`config.mk`:
```
export PLATFORM = ihp-sg13g2
export DESIGN_NAME = beam_bank
export DESIGN_NICKNAME = d
export VERILOG_FILES = /design/src/rtl/beam_bank.sv
export SDC_FILE = /design/constraint.sdc
export NUM_CORES = 1
export LEC_CHECK = 0
export ABC_AREA = 1
export CORE_ASPECT_RATIO = 1.25
export CORE_UTILIZATION = 50
export DETAILED_ROUTE_END_ITERATION = 7
export DONT_BUFFER_PORTS = 1
export PLACE_DENSITY = 0.75
export SLEW_MARGIN = 20
export SYNTH_ARGS = -nofsm -noshare
export SYNTH_HDL_FRONTEND = slang
export SYNTH_SLANG_ARGS = --single-unit
```
`constraint.sdc`:
```
create_clock -name clk -period 3.3 [get_ports clk]
set_input_delay 0.33 -clock clk [delete_from_list [all_inputs] [get_ports clk]]
set_output_delay 0.33 -clock clk [all_outputs]
set_load 0.05 [all_outputs]
```
`src/rtl/beam_bank.sv`:
```
// Bank of NUM_BEAMS projectile slots: launch on shoot, climb STEP rows per move tick, retire on hit or top.
// Optional post-shot lockout guarded by macro BEAM_COOLDOWN_EN (undefined: acceptance depends only on full).
module beam_bank #(
   parameter int NUM_BEAMS = 4,
   parameter int X_W       = 8,
   parameter int Y_W       = 7,
   parameter int Y_START   = 112,
   parameter int STEP      = 4,
   parameter int TICK_DIV  = 833334,
   parameter int COOLDOWN  = 8
) (
   input  logic                     clk,
   input  logic                     resetn,
   input  logic                     shoot,
   input  logic [X_W-1:0]           x_in,
   input  logic [NUM_BEAMS-1:0]     hit,
   output logic [NUM_BEAMS-1:0]     active,
   output logic [NUM_BEAMS*X_W-1:0] x_bus,
   output logic [NUM_BEAMS*Y_W-1:0] y_bus,
   output logic                     full,
   output logic                     fire_ack
);

   localparam int CNT_W = (TICK_DIV > 1) ? $clog2(TICK_DIV) : 1;

   typedef enum logic [1:0] {
      S_IDLE   = 2'd0,
      S_FLY    = 2'd1,
      S_RETIRE = 2'd2
   } slot_state_e;

   slot_state_e          state_q [NUM_BEAMS];
   slot_state_e          state_d [NUM_BEAMS];
   logic [X_W-1:0]       x_q     [NUM_BEAMS];
   logic [X_W-1:0]       x_d     [NUM_BEAMS];
   logic [Y_W-1:0]       y_q     [NUM_BEAMS];
   logic [Y_W-1:0]       y_d     [NUM_BEAMS];

   logic [CNT_W-1:0]     tick_cnt_q, tick_cnt_d;
   logic                 fire_ack_q, fire_ack_d;
   logic                 move_tick;
   logic                 lock_clear;
   logic                 accept;
   logic [NUM_BEAMS-1:0] idle_vec;
   logic [NUM_BEAMS-1:0] grant;

   // Shared move-tick divider
   assign move_tick = (tick_cnt_q == CNT_W'(TICK_DIV - 1));

   always_comb begin
      tick_cnt_d = tick_cnt_q + CNT_W'(1);
      if (move_tick) begin
         tick_cnt_d = '0;
      end
   end

   always_comb begin
      idle_vec = '0;
      for (int i = 0; i < NUM_BEAMS; i++) begin
         idle_vec[i] = (state_q[i] == S_IDLE);
      end
   end

   // A slot leaving RETIRE this edge is not yet IDLE, so it cannot be granted until next cycle.
   assign full   = ~|idle_vec;
   assign grant  = idle_vec & (~idle_vec + NUM_BEAMS'(1));
   assign accept = shoot & ~full & lock_clear;

`ifdef BEAM_COOLDOWN_EN
   localparam int LOCK_W = (COOLDOWN > 0) ? $clog2(COOLDOWN + 1) : 1;

   logic [LOCK_W-1:0] lock_q, lock_d;

   assign lock_clear = (lock_q == '0);

   always_comb begin
      lock_d = lock_q;
      if (accept) begin
         lock_d = LOCK_W'(COOLDOWN);
      end else if (!lock_clear) begin
         lock_d = lock_q - LOCK_W'(1);
      end
   end

   always_ff @(posedge clk) begin
      if (!resetn) begin
         lock_q <= '0;
      end else begin
         lock_q <= lock_d;
      end
   end
`else
   assign lock_clear = 1'b1;
`endif

   // Per-slot FSMs: a hit outranks a move; a slot below STEP retires with y untouched.
   always_comb begin
      for (int i = 0; i < NUM_BEAMS; i++) begin
         state_d[i] = state_q[i];
         x_d[i]     = x_q[i];
         y_d[i]     = y_q[i];
         unique case (state_q[i])
            S_IDLE: begin
               if (accept && grant[i]) begin
                  state_d[i] = S_FLY;
                  x_d[i]     = x_in;
                  y_d[i]     = Y_W'(Y_START);
               end
            end
            S_FLY: begin
               if (hit[i]) begin
                  state_d[i] = S_RETIRE;
               end else if (move_tick) begin
                  if (y_q[i] >= Y_W'(STEP)) begin
                     y_d[i] = y_q[i] - Y_W'(STEP);
                  end else begin
                     state_d[i] = S_RETIRE;
                  end
               end
            end
            S_RETIRE: begin
               state_d[i] = S_IDLE;
            end
            default: begin
               state_d[i] = S_IDLE;
            end
         endcase
      end
   end

   assign fire_ack_d = accept;

   always_ff @(posedge clk) begin
      if (!resetn) begin
         tick_cnt_q <= '0;
         fire_ack_q <= 1'b0;
         for (int i = 0; i < NUM_BEAMS; i++) begin
            state_q[i] <= S_IDLE;
            x_q[i]     <= '0;
            y_q[i]     <= Y_W'(Y_START);
         end
      end else begin
         tick_cnt_q <= tick_cnt_d;
         fire_ack_q <= fire_ack_d;
         for (int i = 0; i < NUM_BEAMS; i++) begin
            state_q[i] <= state_d[i];
            x_q[i]     <= x_d[i];
            y_q[i]     <= y_d[i];
         end
      end
   end

   always_comb begin
      active = '0;
      x_bus  = '0;
      y_bus  = '0;
      for (int i = 0; i < NUM_BEAMS; i++) begin
         active[i]             = (state_q[i] == S_FLY);
         x_bus[i*X_W +: X_W]   = x_q[i];
         y_bus[i*Y_W +: Y_W]   = y_q[i];
      end
   end

   assign fire_ack = fire_ack_q;

endmodule

```
==> flow_metrics.py, run 1 <==
metrics = {
    "clock_network": {
        "clkSinkCount": 81,
        "cts_setup_buffers": 0,
        "path_clk_slew_ps": 40,
        "clk-insertion-delay-late_ps": 340,
        "htree_levels": 4,
        "ctsResizeCount": 0,
        "cts_made_buffers": 17,
        "cts_tree": "built",
        "clockBufferDepth": 2,
        "ctsRootBufferMaster": "buf_4",
        "cts_hold_buf": 0,
    },
    "logic_synthesis": {
        "ys_types": 21,
        "synth_top_area_share_pct": 58.9,
        "avgSynthCellArea_um2": 15.8,
        "synth_top_cell_by_area": "dfrbpq_1",
        "ys_top_cells_by_area": "dfrbpq_1 (59%), o21ai_1 (7.7%), a21oi_1 (6.3%)",
        "ys_dominant_reg_cell": "dfrbpq_1",
        "synthesis.area_mm2": 0.00673,
        "synth_most_common_cell": "dfrbpq_1",
        "ys_seq_area_share_pct": 58.9,
        "synthCells": 425,
        "synth_common_cells": "dfrbpq_1 (81), inv_1 (69), o21ai_1 (57)",
        "synth-seq-cells": 81,
        "synth_warnings": 1,
    },
    "placed_design": {
        "dp_slack_ps": 1490,
        "dpl.hpwl_um": 9320,
        "place_inst": 499,
        "port_buffers": 0,
        "gp_congestion": 0.530,
    },
    "global_route": {
        "grt_pass1_wl_um": 18900,
        "grtUsageTotal_pct": 7.51,
        "grt_antenna_before_repair": 0,
        "overflow": 0,
        "grt_pass1_vias": 2943,
        "grt_max_degree": 50,
    },
    "detailed_routing": {
        "final_antenna_net_count": 0,
        "drtIter0Drc": 162,
        "via_per_inst": 5.48,
        "metal3WireLength_um": 5000,
        "wl_metal2_um": 6740,
        "dr_wl_metal4_um": 205,
        "dr.pass1.iters": 4,
        "drcViolationCount": 0,
        "wl_per_cell_um": 22.5,
        "vias": 2911,
        "routed_wl_um": 11900,
    },
    "setup_path": {
        "worst-path-buf-inv": 0,
        "cp_slowest_stage_delay_ps": 230,
        "cp.required_ps": 3520,
        "worstPathMaxFanout": 4,
        "path_delay_family": "simple AND/OR/NAND/NOR gates",
        "path_cells": "nand2_2 -> nor3_2 -> nand4_1 -> nor3_2 -> nand4_1 -> nor3_2 -> nand3_1 -> nor3_2 -> nand2_2 -> nand2b_2 -> nor2b_2",
        "critPathLaunchType": "register",
        "crit_arrival_ps": 2110,
        "r2r_slack_ps": 1410,
        "crit_path_frequent_cell": "nor3_2",
        "crit_type": "reg2reg",
        "cp-end-kind": "register",
        "cp_slowest_cell": "nand4_1",
    },
    "timing": {
        "slew_headroom_pct": 60.2,
        "clock.fmax_mhz": 529,
        "tns_ps": 0,
        "report.final.slew_viol_count": 0,
        "skew_ps": 8.68,
        "fanout_violations": 1,
        "worst_pin_slew_ps": 999,
        "finalSetupViolations": 0,
        "rsz0062_at_grt": "no",
        "layout_setup_ws_ps": 1410,
        "whs_ps": 79.4,
        "period_share_pct": 57.2,
        "finalCriticalPeriod_ps": 1890,
        "hold_violations": 0,
    },
    "pwr": {
        "ir_drop_v": 0.00203,
        "p_leak_uw": 0.352,
        "power_density_mw_per_mm2": 274,
    },
    "job": {
        "drv_cap": 0,
    },
    "status": {
        "violations": "max-fanout violations",
        "status": "finished with violations",
    },
    "floorplan": {
        "num_rows": 33,
        "start_util_pct": 52.3,
        "coreArea_mm2": 0.0129,
        "die_w_um": 139,
        "die_y_um": 165,
        "die_area_mm2": 0.0229,
        "taps": 0,
        "boundaryPins": 81,
    },
    "layout": {
        "drive_gt1_share_pct": 4.71,
        "instances_no_fill": 531,
        "n_antenna_cell": 0,
        "final_nets": 533,
        "areaGrowthSynthToFinish_pct": 15.0,
        "final_util_pct": 60.1,
    },
    "min_path": {
        "min_path_type": "in2reg",
    },
}
==> final cells by class <==
class,instances,area (um2)
Sequential cell,81,3970
Timing Repair Buffer,11,79.8
Clock buffer,17,392
Clock inverter,15,81.6
Fill cell,675,5130
Tie cell,89,646
Multi-Input combinational cell,249,2200
Inverter,69,376
==> cell families after synthesis <==
family	synth area share, %
compound gates	14.4
simple gates	18.2
other cells	0.216
flops	58.9
buf+inv	8.17
==> metal layers <==
metal | part of all wire (%) | track usage [%]
Metal2 | 56 | 20.2
Metal3 | 42 | 11.1
Metal4 | 1.7 | 0.0839
Metal5 | 0 | 0
==> where the power goes <==
| group | switching (uW) | internal [uW] |
|---|---|---|
| clock | 263 | 379 |
| sequential | 54.0 | 1340 |
| combinational | 61.6 | 17.9 |
==> through the flow <==
step / total power (uW) / instance area (um2)
floorplan: 1480 / 7360
global placement: 1490 / 7270
detailed placement: 1490 / 7270
CTS: 2130 / 7740
global route: 2180 / 7740
finish: 2120 / 7740
==> registers in the layout (all words and copies together), names as in the netlist <==
| register | count |
|---|---|
| tick_cnt_q | 20 |
| y_q | 20 |
| state_q | 8 |
| fire_ack | 1 |
| x_q | 32 |
==> path summary, 6_finish.rpt <==
kind	from	cells past startpoint	endpoint
setup / recovery	tick_cnt_q[0]$_SDFF_PP0_	11	tick_cnt_q[19]$_SDFF_PP0_
hold / removal	resetn	1	y_q[0][25]$_SDFFE_PN1P_
setup reg to reg	tick_cnt_q[0]$_SDFF_PP0_	11	tick_cnt_q[19]$_SDFF_PP0_
hold reg to reg	tick_cnt_q[16]$_SDFF_PP0_	2	tick_cnt_q[16]$_SDFF_PP0_
==> cell usage in the layout (no fill, tap or decap), types with 2 or more instances in the layout <==
master	n
a21oi_1	47
a221oi_1	2
buf_1	11
buf_8	16
dfrbpq_1	81
inv_1	84
nand2_1	19
nand2_2	2
nand2b_1	8
nand3_1	14
nand4_1	5
nor2_1	52
nor2b_1	2
nor3_1	32
nor3_2	4
nor4_1	2
o21ai_1	57
tiehi	81
tielo	8
No activity file was read; power rests on OpenSTA's default activity.
==> inputs of run 2 (changes only) <==
--- a/config.mk
+++ b/config.mk
@@ -5,7 +5,7 @@
 export SDC_FILE = /design/constraint.sdc
 export NUM_CORES = 1
 export LEC_CHECK = 0
-export ABC_AREA = 1
+export ABC_AREA = 0
 export CORE_ASPECT_RATIO = 1.25
 export CORE_UTILIZATION = 50
 export DETAILED_ROUTE_END_ITERATION = 7
==> constraint.sdc (replaced) <==
create_clock -name clk -period 1.8 [get_ports clk]
set_input_delay 0.18 -clock clk [delete_from_list [all_inputs] [get_ports clk]]
set_output_delay 0.18 -clock clk [all_outputs]
set_load 0.05 [all_outputs]
==> run 2 against run 1 <==
Effect of this change:
- the run still ends with max-fanout violations unresolved
- setup slack lost 1200 ps
- critical path depth fell by 4
- register-to-register slack worse by 1200 ps
- routed wire length up 14%
- global-route usage up 0.35 points
==> flow_metrics.py, run 2 <==
metrics = {
    "status": {
        "status": "finished with violations",
        "violations": "max-fanout violations",
    },
    "clock_network": {
        "htree_levels": 4,
        "clockBufferDepth": 2,
        "cts_made_buffers": 17,
        "cts_setup_buffers": 0,
        "ctsRootBufferMaster": "buf_4",
        "ctsResizeCount": 0,
        "clk-insertion-delay-late_ps": 330,
        "cts_tree": "built",
        "path_clk_slew_ps": 30,
        "clkSinkCount": 81,
    },
    "layout": {
        "largest_register": "x_q",
        "drive_gt1_share_pct": 3.48,
        "fin_area_mm2": 0.00849,
        "top_regs": "x_q: 32 flops, tick_cnt_q: 20 flops, y_q: 20 flops",
        "final_nets": 577,
        "areaGrowthSynthToFinish_pct": 18.4,
        "fillers": 715,
        "largest_reg_flops": 32,
        "layout_common_cells": "dfrbpq_1 (81), tiehi (81), nand2_1 (63)",
        "n_antenna_cell": 0,
    },
    "placed_design": {
        "dpl.hpwl_um": 10200,
        "port_buffers": 0,
        "gp_congestion": 0.482,
        "placed_cell_area_mm2": 0.00777,
    },
    "pwr": {
        "power_density_mw_per_mm2": 451,
        "p_int_uw": 3170,
        "p_leak_uw": 0.395,
        "ir_drop_v": 0.00977,
        "p_switching_uw": 651,
        "clockPowerShare_pct": 31.1,
        "pwr-share-seq_pct": 64.8,
        "sw_frac_of_total_pct": 17.0,
        "combPwrFrac_pct": 4.1,
    },
    "logic_synthesis": {
        "synth_warnings": 1,
        "synth-seq-cells": 81,
        "synth_top_cell_by_area": "dfrbpq_1",
        "synthesis.area_mm2": 0.00717,
        "avgSynthCellArea_um2": 16.3,
        "ys_top_cells_by_area": "dfrbpq_1 (55%), a21oi_1 (7.2%), nand2_1 (6.4%)",
        "synth_most_common_cell": "dfrbpq_1",
        "synth_top_area_share_pct": 55.4,
        "synthCells": 441,
        "ys_types": 30,
        "ys_dominant_reg_cell": "dfrbpq_1",
        "ys_seq_area_share_pct": 55.4,
        "synth_common_cells": "dfrbpq_1 (81), nand2_1 (63), a21oi_1 (57)",
    },
    "detailed_routing": {
        "vias": 3287,
        "wl_per_cell_um": 23.6,
        "dr.pass1.iters": 4,
        "via_per_inst": 5.72,
        "top_layer_used": "Metal5",
        "metal3WireLength_um": 5340,
        "wl_metal2_um": 7720,
        "routed_wl_um": 13600,
        "drcViolationCount": 0,
        "final_antenna_net_count": 0,
        "drtIter0Drc": 143,
        "dr_wl_metal4_um": 504,
    },
    "global_route": {
        "overflow": 0,
        "grt_pass1_wl_um": 20900,
        "grt_pass1_vias": 3083,
        "grtUsageTotal_pct": 7.87,
        "grt_antenna_before_repair": 0,
        "grt_max_degree": 17,
    },
    "setup_path": {
        "cp-end-kind": "register",
        "cp_slowest_stage_delay_ps": 270,
        "cp_slowest_cell": "nor3_2",
        "worst-path-buf-inv": 1,
        "crit_path_frequent_cell": "nand4_1",
        "path_delay_family": "simple AND/OR/NAND/NOR gates",
        "cp.required_ps": 2000,
        "path_cells": "nor2b_1 -> nand4_1 -> nor3_2 -> buf_1 -> nand4_1 -> o21ai_1 -> nand3b_1",
        "worstPathMaxFanout": 8,
        "crit_type": "reg2reg",
        "critPathLaunchType": "register",
        "crit_arrival_ps": 1800,
    },
    "floorplan": {
        "taps": 0,
        "die_y_um": 169,
        "num_rows": 35,
        "start_util_pct": 50.8,
        "coreArea_mm2": 0.0141,
        "boundaryPins": 81,
        "die_w_um": 142,
        "die_area_mm2": 0.0240,
    },
    "timing": {
        "fanout_violations": 1,
        "hold_violations": 0,
        "period_share_pct": 88.6,
        "report.final.slew_viol_count": 0,
        "slew_headroom_pct": 86.5,
        "clock.fmax_mhz": 627,
        "finalSetupViolations": 0,
        "skew_ps": 4.09,
        "tns_ps": 0,
        "worst_pin_slew_ps": 338,
        "rsz0062_at_grt": "no",
        "finalCriticalPeriod_ps": 1600,
    },
    "min_path": {
        "min_path_type": "in2reg",
    },
    "job": {
        "drv_cap": 0,
    },
}
-- run 2: per-layer routing --
metal | GRT usage (%) | vias to the layer above
Metal1 | - | 1702
Metal2 | 21.4 | 1495
Metal3 | 10.9 | 86
Metal4 | 0.247 | 4
Metal5 | 0 | -
-- run 2: cells by family after synthesis --
family | share of synthesized area, %
and+or+nand+nor | 26.3
buffers and inverters | 4.43
xor gates and xnor gates | 4.05
DFF | 55.4
AOI/OAI and AO/OA | 9.41
other | 0.202
muxes | 0.253
-- run 2: power by group through the flow --
| stage | clock, uW | sequential [uW] | combinational (uW) |
|---|---|---|---|
| 2_1_floorplan | 0 | 2500 | 106 |
| 3_3_place_gp | 0 | 2510 | 115 |
| 6_report | 1190 | 2480 | 156 |
| 5_1_grt | 1290 | 2480 | 173 |
| 4_1_cts | 1210 | 2480 | 150 |
| 3_5_place_dp | 0 | 2510 | 118 |
-- run 2: final cells by class --
type / count / area, um2 / area share (%)
clock buffers: 17 / 392 / 4.62
clock inverters: 15 / 81.6 / 0.962
inverters: 16 / 87.1 / 1.03
multi-input cells: 313 / 2870 / 33.8
flip-flops and latches: 81 / 3970 / 46.7
tie cells: 89 / 646 / 7.61
repair buffers: 44 / 446 / 5.26
-- run 2: path summary, 6_finish.rpt --
kind | startpoint | endpoint | depth (start not counted) | slack, ps
worst min-delay path | shoot | state_q[0][0]$_SDFFE_PN0P_ | 2 | 20
worst max-delay path | tick_cnt_q[12]$_SDFF_PP0_ | y_q[0][13]$_SDFFE_PN1P_ | 7 | 200
worst max register to register | tick_cnt_q[12]$_SDFF_PP0_ | y_q[0][13]$_SDFFE_PN1P_ | 7 | 200
worst min register to register | tick_cnt_q[15]$_SDFF_PP0_ | tick_cnt_q[15]$_SDFF_PP0_ | 2 | 330
-- run 2: what timing repair did --
item,4_1_cts,5_1_grt
setup endpoints to repair,0,0
endpoints found under the hold margin,45,0
hold buffers,14,0
-- run 2: through the flow --
stage                     hold WS [ps]  instances  utilization, %  worst slack, ps  total power [uW]
after floorplan                    275        528               -              505              2610
after global placement             269        526            55.1              352              2620
after detailed placement           277        526            55.1              266              2620
after CTS                         14.7        572            60.1              255              3840
after global routing              9.30        575            60.2             27.3              3940
final                             16.9        575            60.2              204              3820
==> inputs of run 3 (changes only) <==
--- a/config.mk
+++ b/config.mk
@@ -7,10 +7,10 @@
 export LEC_CHECK = 0
 export ABC_AREA = 0
 export CORE_ASPECT_RATIO = 1.25
-export CORE_UTILIZATION = 50
+export CORE_UTILIZATION = 48
 export DETAILED_ROUTE_END_ITERATION = 7
 export DONT_BUFFER_PORTS = 1
-export PLACE_DENSITY = 0.75
+export PLACE_DENSITY = 0.73
 export SLEW_MARGIN = 20
 export SYNTH_ARGS = -nofsm -noshare
 export SYNTH_HDL_FRONTEND = slang
==> run 3 against run 2 <==
Effect of this change:
- clock power hardly changed
- critical path type unchanged
- register-to-register slack improved by 60 ps
- the flow still finishes with violations (max-fanout violations)
- design area fell by 0.26%
- combinational power about the same
- clock skew increased by 4.4 ps
- largest power group unchanged
- non-clock buffer count down 3
- clock-buffer cell count unchanged
- highest routed layer is now Metal4
- worst hold slack worse by 6.3 ps
- critical path depth did not move
==> flow_metrics.py, run 3 (same netlist as run 2, synthesis figures left out) <==
metrics = {
    "clock_network": {
        "clk-insertion-delay-late_ps": 340,
        "path_clk_slew_ps": 40,
        "htree_levels": 4,
        "ctsResizeCount": 0,
        "cts_tree": "built",
        "clockBufferDepth": 2,
        "cts_made_buffers": 17,
        "clkSinkCount": 81,
        "ctsRootBufferMaster": "buf_4",
    },
    "status": {
        "status": "finished with violations",
        "violations": "max-fanout violations",
    },
    "setup_path": {
        "r2r_end": "y_q[0][25]$_SDFFE_PN1P_",
        "reg2reg_depth": 7,
        "cp-end-kind": "register",
        "cp.required_ps": 2010,
        "r2r_slack_ps": 260,
        "critPathLaunchType": "register",
        "rr_startpoint": "tick_cnt_q[18]$_SDFF_PP0_",
        "crit_arrival_ps": 1740,
        "crit_type": "reg2reg",
        "worstPathMaxFanout": 8,
    },
    "detailed_routing": {
        "drcViolationCount": 0,
        "drtIter0Drc": 168,
        "wl_metal2_um": 7680,
        "dr.pass1.iters": 4,
        "metal3WireLength_um": 5390,
        "routed_wl_um": 13400,
        "wl_per_cell_um": 23.4,
        "final_antenna_net_count": 0,
        "dr_wl_metal4_um": 333,
        "vias": 3215,
        "via_per_inst": 5.62,
    },
    "global_route": {
        "overflow": 0,
        "grtUsageTotal_pct": 7.50,
        "grt_antenna_before_repair": 0,
        "grt_pass1_vias": 3040,
        "grt_max_degree": 17,
        "grt_pass1_wl_um": 20700,
    },
    "layout": {
        "largest_reg_flops": 32,
        "n_antenna_cell": 0,
        "layout_common_cells": "dfrbpq_1 (81), tiehi (81), nand2_1 (63)",
        "top_regs": "x_q: 32 flops, tick_cnt_q: 20 flops, y_q: 20 flops",
        "final_nets": 574,
        "fillers": 775,
        "fin_area_mm2": 0.00847,
        "multi_input_area_mm2": 0.00287,
        "largest_register": "x_q",
        "register_area_mm2": 0.00397,
        "areaGrowthSynthToFinish_pct": 18.1,
        "drive_gt1_share_pct": 3.50,
        "instances_no_fill": 572,
    },
    "min_path": {
        "hold-path-cell-count": 2,
        "min_path_type": "in2reg",
        "min_to": "state_q[0][0]$_SDFFE_PN0P_",
        "hp-start": "shoot",
    },
    "placed_design": {
        "dp_slack_ps": 310,
        "dpl.hpwl_um": 10300,
        "port_buffers": 0,
        "gp_congestion": 0.536,
        "placed_cell_area_mm2": 0.00774,
        "place_inst": 523,
    },
    "floorplan": {
        "boundaryPins": 81,
        "die_w_um": 144,
        "die_y_um": 172,
        "die_area_mm2": 0.0248,
        "taps": 0,
        "num_rows": 35,
        "start_util_pct": 49.7,
        "coreArea_mm2": 0.0144,
    },
    "pwr": {
        "p_int_uw": 3170,
        "ir_drop_v": 0.0103,
        "sw_frac_of_total_pct": 16.9,
        "power_density_mw_per_mm2": 451,
        "combPwrFrac_pct": 4.1,
        "pwr-share-seq_pct": 65.0,
        "p_switching_uw": 644,
        "clockPowerShare_pct": 31.0,
        "p_leak_uw": 0.406,
    },
    "timing": {
        "hold_violations": 0,
        "worst_pin_slew_ps": 350,
        "skew_ps": 8.50,
        "layout_setup_ws_ps": 265,
        "report.final.slew_viol_count": 0,
        "fanout_violations": 1,
        "finalCriticalPeriod_ps": 1540,
        "finalSetupViolations": 0,
        "tns_ps": 0,
        "clock.fmax_mhz": 651,
        "slew_headroom_pct": 86.0,
        "rsz0062_at_grt": "no",
        "period_share_pct": 85.3,
    },
    "job": {
        "drv_cap": 0,
    },
}
==> run 3: changes by cell type in the layout (fill, tap and decap cells not counted) <==
cell / before / now
buf_1: 30 / 27
==> run 3: routing by layer <==
metal / vias to the layer above / part of all wire, % / global-route usage [%]
Metal5: - / 0 / 0
Metal4: 0 / 2.5 / 0
Metal3: 73 / 40 / 10.6
Metal2: 1452 / 57 / 20.9
Metal1: 1690 / - / -
==> run 3: critical path: stages (launching register included) <==
cell,delay [ps]
dfrbpq_1,210
nor2b_1,130
nand4_1,250
nor3_2,170
buf_1,200
nand3_1,200
nor3_1,160
o21ai_1,90
==> run 3: worst max-delay path by stage <==
stage / start / end / slack, ps
2_1_floorplan: tick_cnt_q[12]$_SDFF_PP0_ / y_q[0][13]$_SDFFE_PN1P_ / 500
3_3_place_gp: tick_cnt_q[12]$_SDFF_PP0_ / y_q[0][27]$_SDFFE_PN1P_ / 400
3_5_place_dp: tick_cnt_q[12]$_SDFF_PP0_ / y_q[0][27]$_SDFFE_PN1P_ / 310
4_1_cts: tick_cnt_q[12]$_SDFF_PP0_ / y_q[0][27]$_SDFFE_PN1P_ / 300
5_1_grt: tick_cnt_q[18]$_SDFF_PP0_ / y_q[0][25]$_SDFFE_PN1P_ / 130
6_report: tick_cnt_q[18]$_SDFF_PP0_ / y_q[0][25]$_SDFFE_PN1P_ / 260
==> run 3: power by group through the flow <==
stage          Sequential (uW)  Combinational, uW  Clock (uW)
4_1_cts                   2480                148        1210
3_3_place_gp              2500                114           0
6_report                  2480                155        1180
3_5_place_dp              2510                117           0
5_1_grt                   2480                171        1280
2_1_floorplan             2500                106           0
==> run 3: cell type report <==
type	count	area share, %
Sequential cell	81	46.9
Timing Repair Buffer	41	5.01
Tie cell	89	7.63
Multi-Input combinational cell	313	33.9
Clock inverter	15	0.964
Clock buffer	17	4.63
Inverter	16	1.03
==> run 3: through the flow <==
| step | hold WS, ps | total power, uW | util (%) |
|---|---|---|---|
| finish | 10.6 | 3820 | 58.7 |
| global route | 1.02 | 3930 | 58.7 |
| CTS | 5.31 | 3840 | 58.6 |
| detailed placement | 276 | 2620 | 53.7 |
| global placement | 267 | 2620 | 53.7 |
| floorplan | 275 | 2610 | - |
==> run 3: timing repair <==
action | in CTS | in global routing
setup buffers | 0 | 0
setup endpoints to repair | 0 | 0
hold endpoints to repair | 45 | 0
hold buffers | 14 | 0
